Note: the PDK is modified. The flow below ran on IHP SG13G2 with a modified .lib file, in which the cells' delays, pin capacitances and power were randomly rescaled. The results are therefore not those of the original IHP SG13G2. The other PDK files (.lef, .gds, wire RC) are unchanged.

==> config.mk <==
export PLATFORM = ihp-sg13g2
export DESIGN_NAME = async_fifo_rd_ctrl
export DESIGN_NICKNAME = d
export VERILOG_FILES = /design/src/rtl/async_fifo_pkg.sv /design/src/rtl/gray_to_bin.sv /design/src/rtl/async_fifo_rd_ctrl.sv
export SDC_FILE = /design/constraint.sdc
export NUM_CORES = 1
export LEC_CHECK = 0
export ABC_AREA = 1
export BUFFER_PORTS_ARGS = -buffer_cell sg13g2_buf_4
export CAP_MARGIN = 20
export CORE_AREA = 24 24 87 90
export DETAILED_ROUTE_END_ITERATION = 8
export DIE_AREA = 0 0 111 114
export GPL_TIMING_DRIVEN = 0
export LIB_FILES = /design/modified/sg13g2_stdcell_typ_1p20V_25C.lib
export PLACE_DENSITY = 0.76
export SKIP_LAST_GASP = 1
export SLEW_MARGIN = 20
export SYNTH_ARGS = -nofsm -noshare
export SYNTH_HDL_FRONTEND = slang
export SYNTH_SLANG_ARGS = --single-unit
export TNS_END_PERCENT = 10
==> constraint.sdc <==
create_clock -name r_clk -period 1.6 [get_ports r_clk]
set_input_delay 0.32 -clock r_clk [delete_from_list [all_inputs] [get_ports r_clk]]
set_output_delay 0.32 -clock r_clk [all_outputs]
set_load 0.005 [all_outputs]
==> src/rtl/async_fifo_pkg.sv <==
// Shared definitions for the async FIFO read- and write-side controllers.
// Holds the default depth exponent and the Gray/binary conversion helpers.
// Helpers operate on 32-bit values; callers zero-extend and truncate with casts.
package async_fifo_pkg;

    localparam int unsigned FIFO_DEPTH_BIT_DEFAULT = 4;
    localparam int unsigned CONV_W                 = 32;

    // Binary to reflected Gray code.
    function automatic logic [CONV_W-1:0] bin2gray(input logic [CONV_W-1:0] bin);
        return bin ^ (bin >> 1);
    endfunction

    // Reflected Gray code to binary; zero upper bits keep narrower values exact.
    function automatic logic [CONV_W-1:0] gray2bin(input logic [CONV_W-1:0] gray);
        logic [CONV_W-1:0] bin;
        bin = gray;
        for (int i = 1; i < int'(CONV_W); i++) begin
            bin = bin ^ (gray >> i);
        end
        return bin;
    endfunction

endpackage

==> src/rtl/gray_to_bin.sv <==
// Combinational Gray-to-binary converter of parameterized width.
// Ports:
//   gray  in   WIDTH  Gray-coded value
//   bin   out  WIDTH  binary equivalent (combinational)
module gray_to_bin #(
    parameter int unsigned WIDTH = 5
) (
    input  logic [WIDTH-1:0] gray,
    output logic [WIDTH-1:0] bin
);

    // Each binary bit is the XOR of all Gray bits at or above its position.
    for (genvar i = 0; i < int'(WIDTH); i++) begin : g_bit
        assign bin[i] = ^(gray >> i);
    end

endmodule

==> src/rtl/async_fifo_rd_ctrl.sv <==
// Read-side pointer and status controller of an asynchronous FIFO.
// Keeps the binary read pointer, publishes its Gray form to the write domain,
// and derives empty / almost_empty / fill level from the synchronized Gray
// write pointer. Every status output reflects the pointer after this cycle's read.
// Optional feature: define ASYNC_FIFO_RD_UNDERFLOW_EN for a sticky underflow flag
// (read_en while empty); otherwise underflow is constant 0.
// Ports:
//   r_clk                 in   1      read-domain clock
//   r_rst_n               in   1      synchronous active-low reset
//   read_en               in   1      consumer read request
//   write_addr_gray_sync  in   PW     synchronized Gray write pointer
//   read_addr_gray        out  PW     registered Gray read pointer
//   read_addr             out  DW     memory read address
//   empty                 out  1      registered empty flag
//   almost_empty          out  1      registered low-level flag
//   rd_level              out  PW     registered fill level
//   underflow             out  1      sticky underflow flag
module async_fifo_rd_ctrl
    import async_fifo_pkg::*;
#(
    parameter int unsigned FIFO_DEPTH_BIT  = FIFO_DEPTH_BIT_DEFAULT,
    parameter int unsigned ALMOST_EMPTY_TH = 2
) (
    input  logic                      r_clk,
    input  logic                      r_rst_n,
    input  logic                      read_en,
    input  logic [FIFO_DEPTH_BIT:0]   write_addr_gray_sync,
    output logic [FIFO_DEPTH_BIT:0]   read_addr_gray,
    output logic [FIFO_DEPTH_BIT-1:0] read_addr,
    output logic                      empty,
    output logic                      almost_empty,
    output logic [FIFO_DEPTH_BIT:0]   rd_level,
    output logic                      underflow
);

    localparam int unsigned PW = FIFO_DEPTH_BIT + 1;

    logic [PW-1:0] rd_bin;
    logic [PW-1:0] rd_bin_next;
    logic [PW-1:0] rd_gray_next;
    logic [PW-1:0] wr_bin;
    logic [PW-1:0] level_next;
    logic          read_fire;

    gray_to_bin #(
        .WIDTH (PW)
    ) u_wr_g2b (
        .gray (write_addr_gray_sync),
        .bin  (wr_bin)
    );

    // Next pointer and the status it implies; modulo arithmetic handles wrap.
    always_comb begin
        read_fire    = read_en & ~empty;
        rd_bin_next  = rd_bin + PW'(read_fire);
        rd_gray_next = PW'(bin2gray(CONV_W'(rd_bin_next)));
        level_next   = wr_bin - rd_bin_next;
    end

    // Pointer and status registers.
    always_ff @(posedge r_clk) begin
        if (!r_rst_n) begin
            rd_bin         <= '0;
            read_addr_gray <= '0;
            empty          <= 1'b1;
            almost_empty   <= 1'b1;
            rd_level       <= '0;
        end else begin
            rd_bin         <= rd_bin_next;
            read_addr_gray <= rd_gray_next;
            empty          <= (rd_gray_next == write_addr_gray_sync);
            almost_empty   <= (CONV_W'(level_next) <= CONV_W'(ALMOST_EMPTY_TH));
            rd_level       <= level_next;
        end
    end

    assign read_addr = rd_bin[FIFO_DEPTH_BIT-1:0];

`ifdef ASYNC_FIFO_RD_UNDERFLOW_EN
    // Sticky: set by any read attempt while empty, cleared only by reset.
    always_ff @(posedge r_clk) begin
        if (!r_rst_n) begin
            underflow <= 1'b0;
        end else if (read_en && empty) begin
            underflow <= 1'b1;
        end
    end
`else
    assign underflow = 1'b0;
`endif

endmodule

==> ihp-sg13g2_excerpts/config.mk <==
# From ihp-sg13g2/config.mk (excerpt)
# The design's config.mk overrides what is set with ?=.
export DONT_USE_CELLS += \
sg13g2_lgcp_1 \
sg13g2_sighold \
sg13g2_slgcp_1 \
sg13g2_dfrbp_2
export IO_PLACER_V ?= Metal2
export IO_PLACER_H ?= Metal3
export MIN_ROUTING_LAYER    ?= Metal2
export MAX_ROUTING_LAYER    ?= Metal5
==> ihp-sg13g2_excerpts/tech.lef <==
# From ihp-sg13g2/lef/sg13g2_tech.lef (excerpt)
LAYER Metal2
  TYPE ROUTING ;
  DIRECTION VERTICAL ;
  PITCH 0.48 ;
  WIDTH 0.20 ;
END Metal2
LAYER Metal3
  TYPE ROUTING ;
  DIRECTION HORIZONTAL ;
  PITCH 0.42 ;
  WIDTH 0.20 ;
END Metal3
LAYER Metal4
  TYPE ROUTING ;
  DIRECTION VERTICAL ;
  PITCH 0.48 ;
  WIDTH 0.20 ;
END Metal4
LAYER Metal5
  TYPE ROUTING ;
  DIRECTION HORIZONTAL ;
  PITCH 0.42 ;
  WIDTH 0.20 ;
END Metal5
# From ihp-sg13g2/lef/sg13g2_stdcell.lef (excerpt)
SITE CoreSite
  CLASS CORE ;
  SIZE 0.48 BY 3.78 ;
END CoreSite
==> ihp-sg13g2_excerpts/setRC.tcl <==
# From ihp-sg13g2/setRC.tcl (excerpt)
# Resistance in kohm and capacitance in pF, per um of wire. Final timing uses extracted values instead.
set_layer_rc -layer Metal2 -resistance 2.53519E-03 -capacitance 1.69121E-04
set_layer_rc -layer Metal3 -resistance 1.54329E-03 -capacitance 1.82832E-04
set_layer_rc -layer Metal4 -resistance 6.31424E-04 -capacitance 1.66454E-04
set_layer_rc -layer Metal5 -resistance 6.84051E-04 -capacitance 8.57431E-05
set_wire_rc -signal -resistance 2.07259E-03 -capacitance 1.73072E-04
set_wire_rc -clock -resistance 2.48603E-03 -capacitance 1.44812E-04
==> ihp-sg13g2_excerpts/modified/cells.lib <==
/* modified .lib (not the original values) */
/* Excerpt of the modified library that the flow read. Cells: for some kinds of gate, the type with
   the most instances after synthesis of run 1. It also covers part of the worst setup path after
   synthesis of run 1. Some of that path's arcs have their delay table, with only the index points
   near the path's slews and loads. Where several tables fit an arc's edges, the slowest sets its
   delay; tables that set no delay on this path are left out. The other tables are samples, cut to
   their first index points. Everything else is left out. */
/* /design/modified/sg13g2_stdcell_typ_1p20V_25C.lib (modified) */
library (sg13g2_stdcell_typ_1p20V_25C) {
  delay_model : table_lookup;
  capacitive_load_unit (1,pf);
  leakage_power_unit : "1pW";
  time_unit : "1ns";
  voltage_unit : "1V";
  nom_voltage : 1.2;
  power_lut_template (POWER_7x7ds1) {
    variable_1 : input_transition_time;
    variable_2 : total_output_net_capacitance;
  }
  lu_table_template (TIMING_DELAY_7x7ds1) {
    variable_1 : input_net_transition;
    variable_2 : total_output_net_capacitance;
  }
  power_lut_template (passive_POWER_7x1ds1) {
    variable_1 : input_transition_time;
  }
  cell (sg13g2_a21oi_1) {
    area : 9.072;
    cell_leakage_power : 334.273;
    pin (Y) {
      direction : "output";
      function : "!((A1*A2)+B1)";
      timing () {
        related_pin : "A1";
        timing_sense : negative_unate;
        timing_type : combinational;
        cell_rise (TIMING_DELAY_7x7ds1) {
          index_1 ("0.0186, 0.0966");
          index_2 ("0.001, 0.0234, 0.039");
          values ( \
            "0.0361209, 0.137601, 0.206927", \
            "0.0559388, 0.162595, 0.232247" \
          );
        }
      }
    }
    pin (A1) {
      direction : "input";
      capacitance : 0.00286322;
    }
    pin (A2) {
      direction : "input";
      capacitance : 0.00289702;
    }
    pin (B1) {
      direction : "input";
      capacitance : 0.00273438;
    }
  }
  cell (sg13g2_and2_2) {
    area : 10.8864;
    cell_leakage_power : 355.441;
    pin (X) {
      direction : "output";
      function : "(A*B)";
      timing () {
        related_pin : "A";
        timing_sense : positive_unate;
        timing_type : combinational;
        cell_rise (TIMING_DELAY_7x7ds1) {
          index_1 ("0.0186, 0.0966");
          index_2 ("0.001, 0.0468");
          values ( \
            "0.0590981, 0.115133", \
            "0.0852782, 0.141919" \
          );
        }
      }
    }
    pin (A) {
      direction : "input";
      capacitance : 0.00330023;
    }
    pin (B) {
      direction : "input";
      capacitance : 0.00331919;
    }
  }
  cell (sg13g2_and3_2) {
    area : 12.7008;
    pin (X) {
      direction : "output";
      function : "(A*B*C)";
      timing () {
        related_pin : "C";
        timing_sense : positive_unate;
        timing_type : combinational;
        cell_rise (TIMING_DELAY_7x7ds1) {
          index_1 ("0.0186, 0.0966, 0.174");
          index_2 ("0.001, 0.0468");
          values ( \
            "0.0900079, 0.154023", \
            "0.111624, 0.175838", \
            "0.1281, 0.193209" \
          );
        }
      }
    }
    pin (A) {
      direction : "input";
      capacitance : 0.0033208;
    }
    pin (B) {
      direction : "input";
      capacitance : 0.00328115;
    }
    pin (C) {
      direction : "input";
      capacitance : 0.00328619;
    }
  }
  cell (sg13g2_buf_1) {
    area : 7.2576;
    cell_leakage_power : 146.722;
    pin (X) {
      direction : "output";
      function : "A";
      timing () {
        related_pin : "A";
        timing_sense : positive_unate;
        timing_type : combinational;
        cell_rise (TIMING_DELAY_7x7ds1) {
          index_1 ("0.0186, 0.0966, 0.174");
          index_2 ("0.001, 0.0234");
          values ( \
            "0.0626231, 0.145297", \
            "0.104548, 0.188027", \
            "0.130773, 0.215182" \
          );
        }
      }
    }
    pin (A) {
      direction : "input";
      capacitance : 0.00285187;
    }
  }
  cell (sg13g2_dfrbpq_1) {
    area : 48.9888;
    cell_leakage_power : 1342.66;
    pin (Q) {
      direction : "output";
      function : "IQ";
      timing () {
        related_pin : "CLK";
        timing_sense : non_unate;
        timing_type : rising_edge;
        cell_rise (TIMING_DELAY_7x7ds1) {
          index_1 ("0.0186, 0.0966");
          index_2 ("0.001, 0.0234");
          values ( \
            "0.164128, 0.232634", \
            "0.203577, 0.272687" \
          );
        }
      }
    }
    pin (CLK) {
      direction : "input";
      capacitance : 0.00279738;
      internal_power () {
        rise_power (passive_POWER_7x1ds1) {
          index_1 ("0.0186, 0.0966");
          values ( \
            "0.0114887, 0.0110869" \
          );
        }
      }
    }
    pin (D) {
      direction : "input";
      capacitance : 0.00143382;
    }
    pin (RESET_B) {
      direction : "input";
      capacitance : 0.00513753;
    }
    ff (IQ,IQN) {
      clear : "RESET_B'";
      clocked_on : "CLK";
      next_state : "D";
    }
  }
  cell (sg13g2_inv_1) {
    area : 5.4432;
    cell_leakage_power : 183.339;
    pin (Y) {
      direction : "output";
      function : "!(A)";
      timing () {
        related_pin : "A";
        timing_sense : negative_unate;
        timing_type : combinational;
        cell_rise (TIMING_DELAY_7x7ds1) {
          index_1 ("0.0186, 0.0966");
          index_2 ("0.001, 0.0234");
          values ( \
            "0.0222099, 0.0916887", \
            "0.0430201, 0.137569" \
          );
        }
      }
    }
    pin (A) {
      direction : "input";
      capacitance : 0.00295347;
    }
  }
  cell (sg13g2_nand2b_1) {
    area : 9.072;
    cell_leakage_power : 345.982;
    pin (Y) {
      direction : "output";
      function : "!(!A_N*B)";
    }
    pin (A_N) {
      direction : "input";
      capacitance : 0.00295968;
    }
    pin (B) {
      direction : "input";
      capacitance : 0.00399349;
    }
  }
  cell (sg13g2_nand3b_1) {
    area : 12.7008;
    pin (Y) {
      direction : "output";
      function : "!(!A_N*B*C)";
      timing () {
        related_pin : "C";
        timing_sense : negative_unate;
        timing_type : combinational;
        cell_fall (TIMING_DELAY_7x7ds1) {
          index_1 ("0.0966, 0.174, 0.3294");
          index_2 ("0.001, 0.0234");
          values ( \
            "0.0963005, 0.256455", \
            "0.115181, 0.285922", \
            "0.141535, 0.336599" \
          );
        }
      }
    }
    pin (A_N) {
      direction : "input";
      capacitance : 0.00293378;
    }
    pin (B) {
      direction : "input";
      capacitance : 0.00392448;
    }
    pin (C) {
      direction : "input";
      capacitance : 0.00394659;
    }
  }
  cell (sg13g2_nor2_1) {
    area : 7.2576;
    cell_leakage_power : 184.09;
    pin (Y) {
      direction : "output";
      function : "!(A+B)";
      timing () {
        related_pin : "A";
        timing_sense : negative_unate;
        timing_type : combinational;
        cell_rise (TIMING_DELAY_7x7ds1) {
          index_1 ("0.0186, 0.0966, 0.174");
          index_2 ("0.001, 0.0234");
          values ( \
            "0.0285246, 0.117584", \
            "0.0446152, 0.138747", \
            "0.0533582, 0.157213" \
          );
        }
      }
      internal_power () {
        related_pin : "B";
        rise_power (POWER_7x7ds1) {
          index_1 ("0.0186, 0.0966, 0.174");
          index_2 ("0.001, 0.0234, 0.039");
          values ( \
            "0.00249055, 0.00295639, 0.00295918", \
            "0.00239755, 0.00267397, 0.00271358", \
            "0.00256935, 0.00264931, 0.00267054" \
          );
        }
      }
    }
    pin (A) {
      direction : "input";
      capacitance : 0.0040441;
    }
    pin (B) {
      direction : "input";
      capacitance : 0.00388235;
    }
  }
  cell (sg13g2_o21ai_1) {
    area : 9.072;
    cell_leakage_power : 321.666;
    pin (Y) {
      direction : "output";
      function : "!((A1+A2)*B1)";
      timing () {
        related_pin : "A2";
        timing_sense : negative_unate;
        timing_type : combinational;
        cell_rise (TIMING_DELAY_7x7ds1) {
          index_1 ("0.0186, 0.0966, 0.174");
          index_2 ("0.001, 0.0234, 0.039");
          values ( \
            "0.039769, 0.147128, 0.22014", \
            "0.0597702, 0.171355, 0.244607", \
            "0.0738086, 0.195021, 0.268571" \
          );
        }
      }
    }
    pin (A1) {
      direction : "input";
      capacitance : 0.0034727;
    }
    pin (A2) {
      direction : "input";
      capacitance : 0.00344082;
    }
    pin (B1) {
      direction : "input";
      capacitance : 0.00330592;
    }
  }
  cell (sg13g2_tiehi) {
    area : 7.2576;
    cell_leakage_power : 128.326;
    pin (L_HI) {
      direction : "output";
      function : "1";
    }
  }
  cell (sg13g2_xnor2_1) {
    area : 14.5152;
    cell_leakage_power : 502.499;
    pin (Y) {
      direction : "output";
      function : "!(A^B)";
      internal_power () {
        related_pin : "B";
        rise_power (POWER_7x7ds1) {
          index_1 ("0.0186, 0.0966, 0.174");
          index_2 ("0.001, 0.0234");
          values ( \
            "0.00596599, 0.0059412", \
            "0.0057131, 0.00583134", \
            "0.00571729, 0.0058418" \
          );
        }
      }
    }
    pin (A) {
      direction : "input";
      capacitance : 0.00736454;
    }
    pin (B) {
      direction : "input";
      capacitance : 0.00666569;
    }
  }
  cell (sg13g2_xor2_1) {
    area : 14.5152;
    pin (X) {
      direction : "output";
      function : "(A^B)";
      timing () {
        related_pin : "B";
        timing_sense : positive_unate;
        timing_type : combinational;
        when : "!A";
        cell_rise (TIMING_DELAY_7x7ds1) {
          index_1 ("0.0186, 0.0966, 0.174");
          index_2 ("0.001, 0.0234, 0.039");
          values ( \
            "0.0733616, 0.19928, 0.286373", \
            "0.104052, 0.232099, 0.31993", \
            "0.124919, 0.25304, 0.34086" \
          );
        }
      }
    }
    pin (A) {
      direction : "input";
      capacitance : 0.0075263;
    }
    pin (B) {
      direction : "input";
      capacitance : 0.00672765;
    }
  }
}
(results with the modified .lib)
# ---- Word-level counts from Yosys, hierarchy flattened
# Cells that the tools add are included.
dict set report totals {
  ff_bits 17
  inputBits 8
  out_inout_bits 17
  word_cells 17
}
dict set report classes {
  n_addsub 2
  order_cmp 1
  eq_ne 1
  bitwise_logic 3
  n_reduce_logical 5
}
# cell count
set op_table {}
lappend op_table {{XOR reduction 5 bit} 5}
lappend op_table {{adder 5 x 1 -> 5 bit} 1}
lappend op_table {{== test 5 bit} 1}
lappend op_table {{<= comparator 5 x 2 -> 1 bit (second input constant)} 1}
lappend op_table {{subtractor 5 bit} 1}
lappend op_table {{XOR 5 x 4 -> 5 bit} 1}
lappend op_table {{AND 1 bit} 1}
lappend op_table {{NOT 1 bit} 1}

# ---- Longest topological paths before layout
# Gate-level depths: netlist of run 1.
dict set report logic_depth {
  depth_word 5
  ltp_mapped 15
  ltp_nobuf 15
}

# ---- By module
# From an unflattened synthesis of run 1, not the netlist that was laid out.
dict set report hier_totals {
  hier_cells 146
  area_unflattened_um2 1914.2
}
# mod instances cells_per_inst area_each_um2 seq_area_each_um2
set by_module_without_submodules {}
lappend by_module_without_submodules {async_fifo_rd_ctrl 1 127 1727.3 783.8}
lappend by_module_without_submodules {gray_to_bin 1 19 186.9 0.0}

# ---- Least setup slack after synthesis of run 1
# Ideal clock, no wire load.
dict set report synth_path {
  path_kind {input port to flip-flop}
  start {input port read_en}
  end {register empty}
  setup_ns 0.128
  t_arrival_ns 1.098
  t_required_ns 1.472
  setup_slack_ns 0.373
  path_stages 8
  n_path_buf 0
  cell_sequence {and3_2 and2_2 and2_2 and2_2 xnor2_1 xor2_1 nand3b_1 o21ai_1}
}
dict set report synth_via {
  elab_chain_len 4
}
# item line
set synth_rtl {}
lappend synth_rtl {{start, declared} async_fifo_rd_ctrl.sv:26} ;# input logic read_en,
lappend synth_rtl {{AND 1 bit} async_fifo_rd_ctrl.sv:54} ;# read_fire = read_en & ~empty;
lappend synth_rtl {{adder 5 x 1 -> 5 bit} async_fifo_rd_ctrl.sv:55} ;# rd_bin_next = rd_bin + PW'(read_fire);
lappend synth_rtl {{XOR 5 x 4 -> 5 bit} async_fifo_pkg.sv:11} ;# return bin ^ (bin >> 1);
lappend synth_rtl {{== test 5 bit} async_fifo_rd_ctrl.sv:71} ;# empty <= (rd_gray_next == write_addr_gray_sync);
lappend synth_rtl {{end signal, assigned} async_fifo_rd_ctrl.sv:71}
lappend synth_rtl {{end, declared} async_fifo_rd_ctrl.sv:30} ;# output logic empty,
# Every way passes these cells.
# A chain may end at the register's enable or synchronous reset.

# ---- Worst setup path in the final report of run 1
dict set report layout_path {
  start {register empty}
  end {register empty}
}
dict set report layout_via {
  elab_chain_len 5
}
# item line
set layout_rtl {}
lappend layout_rtl {{NOT 1 bit} async_fifo_rd_ctrl.sv:54}
lappend layout_rtl {{AND 1 bit} async_fifo_rd_ctrl.sv:54}
lappend layout_rtl {{adder 5 x 1 -> 5 bit} async_fifo_rd_ctrl.sv:55}
lappend layout_rtl {{XOR 5 x 4 -> 5 bit} async_fifo_pkg.sv:11}
lappend layout_rtl {{== test 5 bit} async_fifo_rd_ctrl.sv:71}
# Every way passes these cells.

# ---- The excerpt's cells in the synthesized netlist of run 1
# cell_type count total_area_um2
set synth_cell_usage {}
lappend synth_cell_usage {nor2_1 29 210.5}
lappend synth_cell_usage {dfrbpq_1 16 783.8}
lappend synth_cell_usage {inv_1 11 59.9}
lappend synth_cell_usage {xnor2_1 9 130.6}
lappend synth_cell_usage {a21oi_1 6 54.4}
lappend synth_cell_usage {o21ai_1 4 36.3}
lappend synth_cell_usage {and2_2 3 32.7}
lappend synth_cell_usage {xor2_1 2 29.0}
lappend synth_cell_usage {nand2b_1 2 18.1}
lappend synth_cell_usage {buf_1 2 14.5}
lappend synth_cell_usage {and3_2 1 12.7}
lappend synth_cell_usage {nand3b_1 1 12.7}
lappend synth_cell_usage {tiehi 1 7.3}
lappend synth_cell_usage {{types not in the excerpt (10)} 27 252.2}
lappend synth_cell_usage {total 114 1654.7}

# ---- Worst setup path after synthesis of run 1, arc by arc
# Ideal clock, no wire load.
dict set report synth_launch {
  path_kind {input port to flip-flop}
  port_arrival_ns 0.3200
}
# cell_type pins edge_in_out input_transition_ns fanout load_pF cell_delay_ns
set synth_arcs {}
lappend synth_arcs {and3_2 {C to X} {rise to rise} 0.0000 3 0.0113 0.0992}
lappend synth_arcs {and2_2 {A to X} {rise to rise} 0.0359 3 0.0113 0.0775}
lappend synth_arcs {and2_2 {A to X} {rise to rise} 0.0306 3 0.0113 0.0757}
lappend synth_arcs {and2_2 {A to X} {rise to rise} 0.0304 2 0.0107 0.0749}
lappend synth_arcs {xnor2_1 {B to Y} {rise to rise} 0.0298 2 0.0108 0.1078}
lappend synth_arcs {xor2_1 {B to X} {rise to rise} 0.1200 3 0.0115 0.1702}
lappend synth_arcs {nand3b_1 {C to Y} {rise to fall} 0.1194 1 0.0032 0.1182}
lappend synth_arcs {o21ai_1 {A2 to Y} {fall to rise} 0.0692 1 0.0014 0.0548}
dict set report synth_capture {
  t_arrival_ns 1.0984
  t_required_ns 1.4717
  setup_slack_ns 0.3733
}

(results with the modified .lib)
==> flow_summary.json, run 1 <==
{
  "status": "completed",
  "endpoint_kind": "flop",
  "hp-start": "r_rst_n",
  "dr.max_layer_used": "Metal4",
  "htreeDepth": 2,
  "grt_pass1_wl_um": 4950,
  "place_congestion": 0.495,
  "cts_tree": "done",
  "max_freq_mhz": 777,
  "fin_ws_ns": 0.313,
  "cts-root-buf": "buf_2",
  "dr.pass1.iters": 4,
  "ff2ff_setup_slack_ns": 0.31,
  "ant_nets": 0,
  "crit_cells": 9,
  "cp_common_cell": "and2_2",
  "die_h_um": 114,
  "clkSlewWorstSetupHoldPaths_ns": 0.07,
  "io_buffers": 23,
  "r2r_cells": 9,
  "insertion_delay_ns": 0.25,
  "power.total_mw": 0.918,
  "wl_metal3_um": 1090,
  "tightest_slew_ns": 0.253,
  "cts_buffers": 5,
  "path_buf_inv": 1,
  "critPathRequiredTime_ns": 1.72,
  "slew_headroom_pct": 89.9,
  "cts_setup_buffers": 0,
  "taps": 0,
  "critPathKind": "flop to flop",
  "slowest_delay_ns": 0.22,
  "maxCapViolCount": 0,
  "cp_max_fo": 3,
  "crit_arrival_ns": 1.40,
  "synth_top_cell_by_area": "dfrbpq_1",
  "yosysUniqueCellTypes": 23,
  "rsz0062_at_grt": "no",
  "crit_family": "simple AND/OR/NAND/NOR gates",
  "io_pins": 25,
  "synth.top_cells.by_area": "dfrbpq_1 (47%), nor2_1 (13%), xnor2_1 (7.9%), nor3_1 (6.6%), inv_1 (3.6%)",
  "fp.dieW_um": 111,
  "dp_hpwl_um": 2600,
  "dr_wl_metal4_um": 88,
  "netlist_instances": 114,
  "r2r_start": "empty$_SDFF_PN1_",
  "grt_pass1_vias": 768,
  "wl_metal2_um": 1870,
  "synth_top_cell_area_share_pct": 47.4,
  "dieArea_um2": 12700,
  "routedWlPerCell_um": 19.3,
  "holdBufCountCts": 0,
  "post-place-ws_ns": 0.137,
  "start_util_pct": 43.5,
  "holdPathStages": 2,
  "yosysSeqAreaShare_pct": 47.4,
  "wl_um": 3040,
  "yosys_warnings": 1,
  "drc_errors": 0,
  "synth.avg_cell_area_um2": 14.5,
  "hold_viol": 0,
  "post-route-period-util_pct": 80.5,
  "nFillCells": 220,
  "syn2layout_area_growth_pct": 29.9,
  "critPathSlowestCell": "dfrbpq_1",
  "placementRows": 16,
  "slew_violations": 0,
  "core_um2": 3800,
  "setup_tns_ns": 0,
  "cts.sinks": 16,
  "antenna_found_initial": 0,
  "powerDensity_nw_per_um2": 427,
  "finClkSkew_ns": 0.00979,
  "n_antenna_cell": 0,
  "drive_gt1_share_pct": 24.1,
  "grt_use_total_pct": 3.79,
  "avgViaCountPerCell": 4.84,
  "worstSetupStartpoint": "empty$_SDFF_PN1_",
  "setup_viol": 0,
  "cp-start-kind": "flop",
  "overflow": 0,
  "finalCriticalPeriod_ns": 1.29,
  "ys_ff_latch": 16,
  "p_leak_nw": 249,
  "reg2reg_to": "empty$_SDFF_PN1_",
  "ir_worst_vdd_v": 0.00138,
  "hold_path_class": "input pin to flop",
  "yosys-top-cells-count": "nor2_1 (29), dfrbpq_1 (16), nor3_1 (12), inv_1 (11), xnor2_1 (9)",
  "final_nets": 168,
  "grt_max_degree": 9,
  "worstSetupEndpoint": "empty$_SDFF_PN1_",
  "syn_area_um2": 1650,
  "cts_buffer_depth": 2,
  "ys.flop_type": "dfrbpq_1",
  "drv_fanout": 0,
  "yosysMostFrequentCell": "nor2_1",
  "cts.repair.resized": 0,
  "via_count": 764,
  "cp_cell_sequence": "inv_4 -> and3_2 -> and2_2 -> and2_2 -> and2_2 -> xnor2_1 -> xor2_1 -> nand3b_1 -> o21ai_1",
  "drt-initial-drc-count": 58
}
==> sequential cells by signal, summed over array words and instances, names as in the netlist <==
| name | count |
|---|---|
| almost_empty | 1 |
| empty | 1 |
| rd_bin | 4 |
| read_addr_gray | 5 |
| rd_level | 5 |
==> power breakdown <==
group	switching (mW)	total (mW)	internal [mW]
logic	0.0800	0.156	0.0762
registers	0.00689	0.597	0.590
clock network	0.0878	0.165	0.0767
total	0.175	0.918	0.743
==> cells in the final DEF (no fill, tap or decap), drive strengths merged <==
cell type / count
buf: 31
tiehi: 16
and2: 5
xor2: 2
o21ai: 4
and3: 1
inv: 13
nand3b: 1
nand3: 1
nand2: 1
nor2: 32
a21oi: 7
xnor2: 9
dfrbpq: 16
nor3: 12
tielo: 1
nor2b: 4
nand2b: 2
==> metrics by stage <==
stage,utilization [%],cells,cell area [µm²],hold WS (ns)
2_1_floorplan,-,129,1760,0.354
3_3_place_gp,55.2,152,2100,0.372
3_5_place_dp,55.3,153,2100,0.383
4_1_cts,56.5,158,2150,0.212
5_1_grt,56.5,158,2150,0.179
6_report,56.5,158,2150,0.227
==> worst min path at each step <==
stage                                   end
2_1_floorplan  read_addr_gray[0]$_SDFF_PN0_
3_3_place_gp   read_addr_gray[0]$_SDFF_PN0_
3_5_place_dp   read_addr_gray[0]$_SDFF_PN0_
4_1_cts        read_addr_gray[2]$_SDFF_PN0_
5_1_grt        read_addr_gray[2]$_SDFF_PN0_
6_report       read_addr_gray[2]$_SDFF_PN0_
==> cell families after synthesis <==
group | synth area share (%)
xor+xnor | 9.65
other cells | 0.877
flops | 47.4
buf+inv | 5.59
compound gates | 6.36
simple gates | 30.2
==> metal layers <==
metal / GRT usage (%) / vias to the layer above
Metal5: 0 / -
Metal4: 0 / 0
Metal3: 4.97 / 13
Metal2: 11.0 / 311
Metal1: - / 440
==> cell type report <==
cell class | instances | area (µm²) | share of cell area, %
tie cells | 17 | 123 | 5.74
flip-flops and latches | 16 | 784 | 36.5
repair buffers | 24 | 341 | 15.9
plain buffers | 2 | 14.5 | 0.675
multi-input cells | 81 | 764 | 35.5
inverters | 13 | 78.0 | 3.63
clock buffers | 5 | 45.4 | 2.11
Note: power is estimated with default switching activity, not from simulation.
==> run 2: changes to the inputs <==
Clock period 1.6 ns to 1.2 ns, I/O delays scaled along.
(results with the modified .lib)
==> run 2 against run 1 <==
The run now ends with setup timing unresolved. Total power rose by 34%. Non-clock buffer count rose by 5. Clock power rose by 34%. Sequential share of layout area fell by 0.56 points. Largest cell class unchanged. Combinational power rose by 35%. Global-route usage rose by 0.13 points. Critical path depth did not move. Count of clock-buffer cells in the layout did not move. Largest power group unchanged. Flip-flop and latch count did not move. Highest routed layer unchanged.
==> flow_summary.json, run 2 (same netlist as run 1, synthesis figures left out) <==
{
  "status": "finished with violations",
  "violations": "setup timing",
  "r2r_start": "empty$_SDFF_PN1_",
  "grt_pass1_vias": 793,
  "dr_wl_metal4_um": 99,
  "fin_ws_ns": -0.0689,
  "cp-start-kind": "flop",
  "max_freq_mhz": 788,
  "seq_area_um2": 787,
  "antenna_found_initial": 0,
  "hp-start": "r_rst_n",
  "gr-usage-metal3_pct": 5.06,
  "wl_metal3_um": 1110,
  "critPathRequiredTime_ns": 1.32,
  "start_util_pct": 43.5,
  "cts_buffer_depth": 2,
  "sw_frac_of_total_pct": 19.1,
  "worstSetupStartpoint": "empty$_SDFF_PN1_",
  "maxCapViolCount": 0,
  "cts-root-buf": "buf_2",
  "finClkSkew_ns": 0.0117,
  "io_pins": 25,
  "placementRows": 16,
  "n_antenna_cell": 0,
  "setup_viol": 3,
  "clkSlewWorstSetupHoldPaths_ns": 0.07,
  "hold_path_class": "input pin to flop",
  "taps": 0,
  "grt_pass1_wl_um": 5120,
  "die_h_um": 114,
  "fp.dieW_um": 111,
  "grt_max_degree": 9,
  "syn2layout_area_growth_pct": 32.6,
  "endpoint_kind": "flop",
  "post-route-period-util_pct": 106,
  "critPathKind": "flop to flop",
  "htreeDepth": 2,
  "dr.pass1.iters": 4,
  "post-place-ws_ns": -0.183,
  "place_congestion": 0.495,
  "drt-initial-drc-count": 55,
  "powerDensity_nw_per_um2": 560,
  "routedWlPerCell_um": 19.0,
  "multi_input_area_um2": 767,
  "clkPwrFrac_pct": 18.0,
  "drv_fanout": 0,
  "grt_most_used_layer": "Metal2",
  "setup_tns_ns": -0.131,
  "cts.sinks": 16,
  "avgViaCountPerCell": 4.79,
  "drive_gt1_share_pct": 25.2,
  "slew_violations": 0,
  "cts_buffers": 5,
  "final_cell_mix": "nor2_1 (28), buf_4 (23), tiehi (16)",
  "final_core_utilization_pct": 57.7,
  "p_leak_nw": 244,
  "ant_nets": 0,
  "final_common_cell": "nor2_1",
  "rsz0062_at_grt": "yes",
  "overflow": 0,
  "cts_tree": "done",
  "reg_top3": "rd_level x5, read_addr_gray x5, rd_bin x4",
  "wl_metal2_um": 1890,
  "final_nets": 173,
  "grt_use_total_pct": 3.92,
  "nFillCells": 216,
  "slew_headroom_pct": 89.8,
  "dp_hpwl_um": 2600,
  "hold_viol": 0,
  "finalCriticalPeriod_ns": 1.27,
  "ir_worst_vdd_v": 0.00274,
  "dieArea_um2": 12700,
  "p_sw_mw": 0.235,
  "hold-worst-slack_ns": 0.145,
  "io_buffers": 23,
  "insertion_delay_ns": 0.25,
  "internal-power_mw": 0.994,
  "via_count": 781,
  "drc_errors": 0,
  "crit_arrival_ns": 1.39,
  "wl_um": 3100,
  "grt.metal2_usage_pct": 11.5,
  "p_seq_share_pct": 64.9,
  "cp_max_fo": 3,
  "tightest_slew_ns": 0.256,
  "use_metal4_pct": 0,
  "pwr-share-comb_pct": 17.1,
  "core_um2": 3800
}
-- run 2: layer usage --
metal   vias to the layer above  part of all wire, %
Metal5                        -                    0
Metal4                        0                  3.2
Metal3                       12                   36
Metal2                      319                   61
Metal1                      450                    -
-- run 2: path summary, 6_finish.rpt --
kind | end | slack, ns | depth (start not counted)
worst max register to register | empty$_SDFF_PN1_ | -0.07 | 9
worst min-delay path | read_addr_gray[2]$_SDFF_PN0_ | 0.15 | 2
worst min register to register | read_addr_gray[0]$_SDFF_PN0_ | 0.40 | 3
worst max-delay path | empty$_SDFF_PN1_ | -0.07 | 9
-- run 2: power by group through the flow --
stage	Combinational [mW]	Clock, mW	Sequential (mW)
finish	0.210	0.221	0.798
global route	0.233	0.262	0.797
CTS	0.211	0.230	0.797
detailed placement	0.209	0	0.810
global placement	0.202	0	0.809
floorplan	0.116	0	0.809
-- run 2: cell type report --
cell class / count / share of cell area [%]
buffer: 2 / 0.662
multi-input combinational: 81 / 35.0
tie: 17 / 5.62
sequential: 16 / 35.9
inverter: 13 / 3.56
clock buffer: 5 / 2.07
timing repair buffer: 29 / 17.2
-- run 2: repair_timing --
action                     4_1_cts  5_1_grt
setup buffers                    6        0
resized for setup                1        2
hold buffers                     0        0
setup endpoints to repair        3        5
pin swaps                        3        3
-- run 2: stage by stage --
| stage | total power, mW | area, µm² | std cells |
|---|---|---|---|
| global route | 1.29 | 2190 | 163 |
| CTS | 1.24 | 2200 | 164 |
| finish | 1.23 | 2190 | 163 |
| detailed placement | 1.02 | 2100 | 153 |
| floorplan | 0.924 | 1760 | 129 |
| global placement | 1.01 | 2100 | 152 |
-- run 2: critical path, stage by stage (launching register included) --
cell and delay, ns:
dfrbpq_2 0.22, inv_4 0.03, and3_2 0.10, and2_2 0.09, and2_2 0.08, and2_2 0.08
xnor2_1 0.12, xor2_1 0.20, nand3b_1 0.13, o21ai_1 0.09
==> run 3: changes to the inputs <==
Settings changed: CORE_AREA 24 24 87 90 to 18 18 81 84, DIE_AREA 0 0 111 114 to 0 0 99 102, PLACE_DENSITY 0.76 to 0.83, SYNTH_HIERARCHICAL set to 1.
(results with the modified .lib)
==> run 3 against run 2 <==
Synthesized cell count increased by 28%. Critical path type unchanged. Area after synthesis increased by 16%. Total power decreased by 0.94%. Clock power decreased by 3%. Global-route usage increased by 1.2 points. Critical path depth increased by 1. Final cell count increased by 17%. Count of clock-buffer cells in the layout unchanged. The run now ends clean. Register-to-register slack improved by 0.10 ns. Critical endpoint unchanged.
==> flow_summary.json, run 3 <==
{
  "use_metal4_pct": 0,
  "synth_top_cell_by_area": "dfrbpq_1",
  "hold_path_class": "input pin to flop",
  "slew_headroom_pct": 89.7,
  "final_nets": 201,
  "drv_fanout": 0,
  "cts_buffers": 5,
  "place_congestion": 0.455,
  "ant_nets": 0,
  "placementRows": 17,
  "fp.dieW_um": 99,
  "critPathKind": "flop to flop",
  "endpoint_kind": "flop",
  "dr_wl_metal4_um": 95,
  "dr.pass1.iters": 4,
  "power.total_mw": 1.22,
  "routedWlPerCell_um": 17.6,
  "die_h_um": 102,
  "cp-start-kind": "flop",
  "grt_use_total_pct": 5.08,
  "wl_metal3_um": 1210,
  "setup_viol": 0,
  "grt_pass1_vias": 940,
  "yosysMostFrequentCell": "nor2_1",
  "cts.sinks": 16,
  "syn_area_um2": 1910,
  "synth.avg_cell_area_um2": 13.1,
  "drive_gt1_share_pct": 29.8,
  "status": "completed",
  "slew_violations": 0,
  "grt_most_used_layer": "Metal2",
  "antenna_found_initial": 0,
  "via_count": 964,
  "powerDensity_nw_per_um2": 502,
  "gr-usage-metal3_pct": 6.84,
  "insertion_delay_ns": 0.25,
  "taps": 0,
  "rsz0062_at_grt": "yes",
  "avgViaCountPerCell": 5.05,
  "grt.metal2_usage_pct": 14.2,
  "grt_max_degree": 9,
  "final_core_utilization_pct": 60.5,
  "p_sw_mw": 0.230,
  "wl_metal2_um": 2050,
  "hold_viol": 0,
  "wl_um": 3360,
  "dp_hpwl_um": 2920,
  "synth_top_cell_area_share_pct": 40.9,
  "final_common_cell": "nor2_1",
  "cts_tree": "done",
  "crit_arrival_ns": 1.28,
  "nFillCells": 236,
  "ys_ff_latch": 16,
  "start_util_pct": 47.7,
  "finalCriticalPeriod_ns": 1.17,
  "reg_top3": "rd_level x5, read_addr_gray x5, rd_bin x4",
  "post-route-period-util_pct": 97.2,
  "drt-initial-drc-count": 55,
  "dp_cells": 185,
  "cp_max_fo": 6,
  "overflow": 0,
  "finClkSkew_ns": 0.0116,
  "cts_buffer_depth": 2,
  "max_freq_mhz": 858,
  "clkPwrFrac_pct": 17.7,
  "dieArea_um2": 10100,
  "cts-root-buf": "buf_2",
  "synth.top_cells.by_area": "dfrbpq_1 (41%), nor2_1 (12%), nor3_1 (9.0%), nor2_2 (6.3%), inv_1 (5.1%)",
  "maxCapViolCount": 0,
  "htreeDepth": 2,
  "yosysUniqueCellTypes": 21,
  "final_cell_mix": "nor2_1 (31), buf_4 (23), nor3_1 (19)",
  "yosys-top-cells-count": "nor2_1 (32), nor3_1 (19), inv_1 (18), dfrbpq_1 (16), nor2_2 (11)",
  "pwr-share-comb_pct": 17.1,
  "yosysSeqAreaShare_pct": 40.9,
  "grt_pass1_wl_um": 5540,
  "instances_no_fill": 191,
  "p_seq_share_pct": 65.2,
  "io_pins": 25,
  "tightest_slew_ns": 0.258,
  "critPathRequiredTime_ns": 1.32,
  "syn2layout_area_growth_pct": 26.6,
  "ir_worst_vdd_v": 0.00167,
  "internal-power_mw": 0.987,
  "core_um2": 4010,
  "p_leak_nw": 240,
  "drc_errors": 0,
  "n_antenna_cell": 0,
  "io_buffers": 23,
  "netlist_instances": 146,
  "ys.flop_type": "dfrbpq_1",
  "sw_frac_of_total_pct": 18.9,
  "yosys_warnings": 4,
  "clkSlewWorstSetupHoldPaths_ns": 0.06
}
[run 3: worst max-delay path, cell delays in order, from the launching register on]
cell,delay [ns]
dfrbpq_2,0.23
inv_4,0.04
nor3_2,0.09
nand2_2,0.14
nor3_2,0.17
nor2_1,0.07
nor3_1,0.08
nor2_1,0.03
nor2_1,0.06
nand2_1,0.07
o21ai_1,0.06
[run 3: per-stage QoR]
| step | setup slack, ns | instance area (µm²) | hold slack, ns | setup TNS [ns] |
|---|---|---|---|---|
| 2_1_floorplan | 0.0912 | 2020 | 0.297 | 0 |
| 3_5_place_dp | -0.143 | 2360 | 0.365 | -0.416 |
| 5_1_grt | -0.0642 | 2420 | 0.143 | -0.168 |
| 4_1_cts | 0.0240 | 2420 | 0.160 | 0 |
| 6_report | 0.0341 | 2420 | 0.168 | 0 |
| 3_3_place_gp | -0.0919 | 2360 | 0.354 | -0.235 |
[run 3: area by class of cell]
class | count | area (µm²) | area share (%)
Multi-Input combinational cell | 101 | 949 | 39.1
Sequential cell | 16 | 786 | 32.4
Timing Repair Buffer | 25 | 348 | 14.4
Inverter | 24 | 151 | 6.21
Tie cell | 17 | 123 | 5.09
Clock buffer | 5 | 45.4 | 1.87
Buffer | 3 | 21.8 | 0.898
[run 3: kinds of logic (layout without fill, tap and decap cells)]
family	Yosys count	after routing	synth area share [%]
other cells	2	17	0.758
buf+inv	27	57	8.91
flops	16	16	40.9
compound gates	13	13	6.45
simple gates	85	85	40.7
xor+xnor	3	3	2.27
[run 3: power groups by stage]
stage	clock network (mW)	registers [mW]	logic (mW)
5_1_grt	0.246	0.793	0.230
3_3_place_gp	0	0.804	0.200
3_5_place_dp	0	0.806	0.208
2_1_floorplan	0	0.804	0.119
4_1_cts	0.222	0.793	0.208
6_report	0.215	0.793	0.209
[run 3: timing repair]
item                       4_1_cts  5_1_grt
hold buffers                     0        0
setup endpoints to repair        1        3
resized for setup                1        2
pin swaps                        1        2
setup buffers                    1        0
[run 3: final timing paths]
path	to	slack, ns	depth (start not counted)	start
worst max-delay path	empty$_SDFF_PN1_	0.03	10	rd_bin[0]$_SDFF_PN0_
worst min register to register	rd_bin[3]$_SDFF_PN0_	0.38	2	rd_bin[3]$_SDFF_PN0_
worst max register to register	empty$_SDFF_PN1_	0.03	10	rd_bin[0]$_SDFF_PN0_
worst min-delay path	empty$_SDFF_PN1_	0.17	2	r_rst_n
[run 3: routing by layer]
metal	part of all wire, %	vias up
Metal1	-	543
Metal2	61	400
Metal3	36	21
Metal4	2.8	0
Metal5	0	-
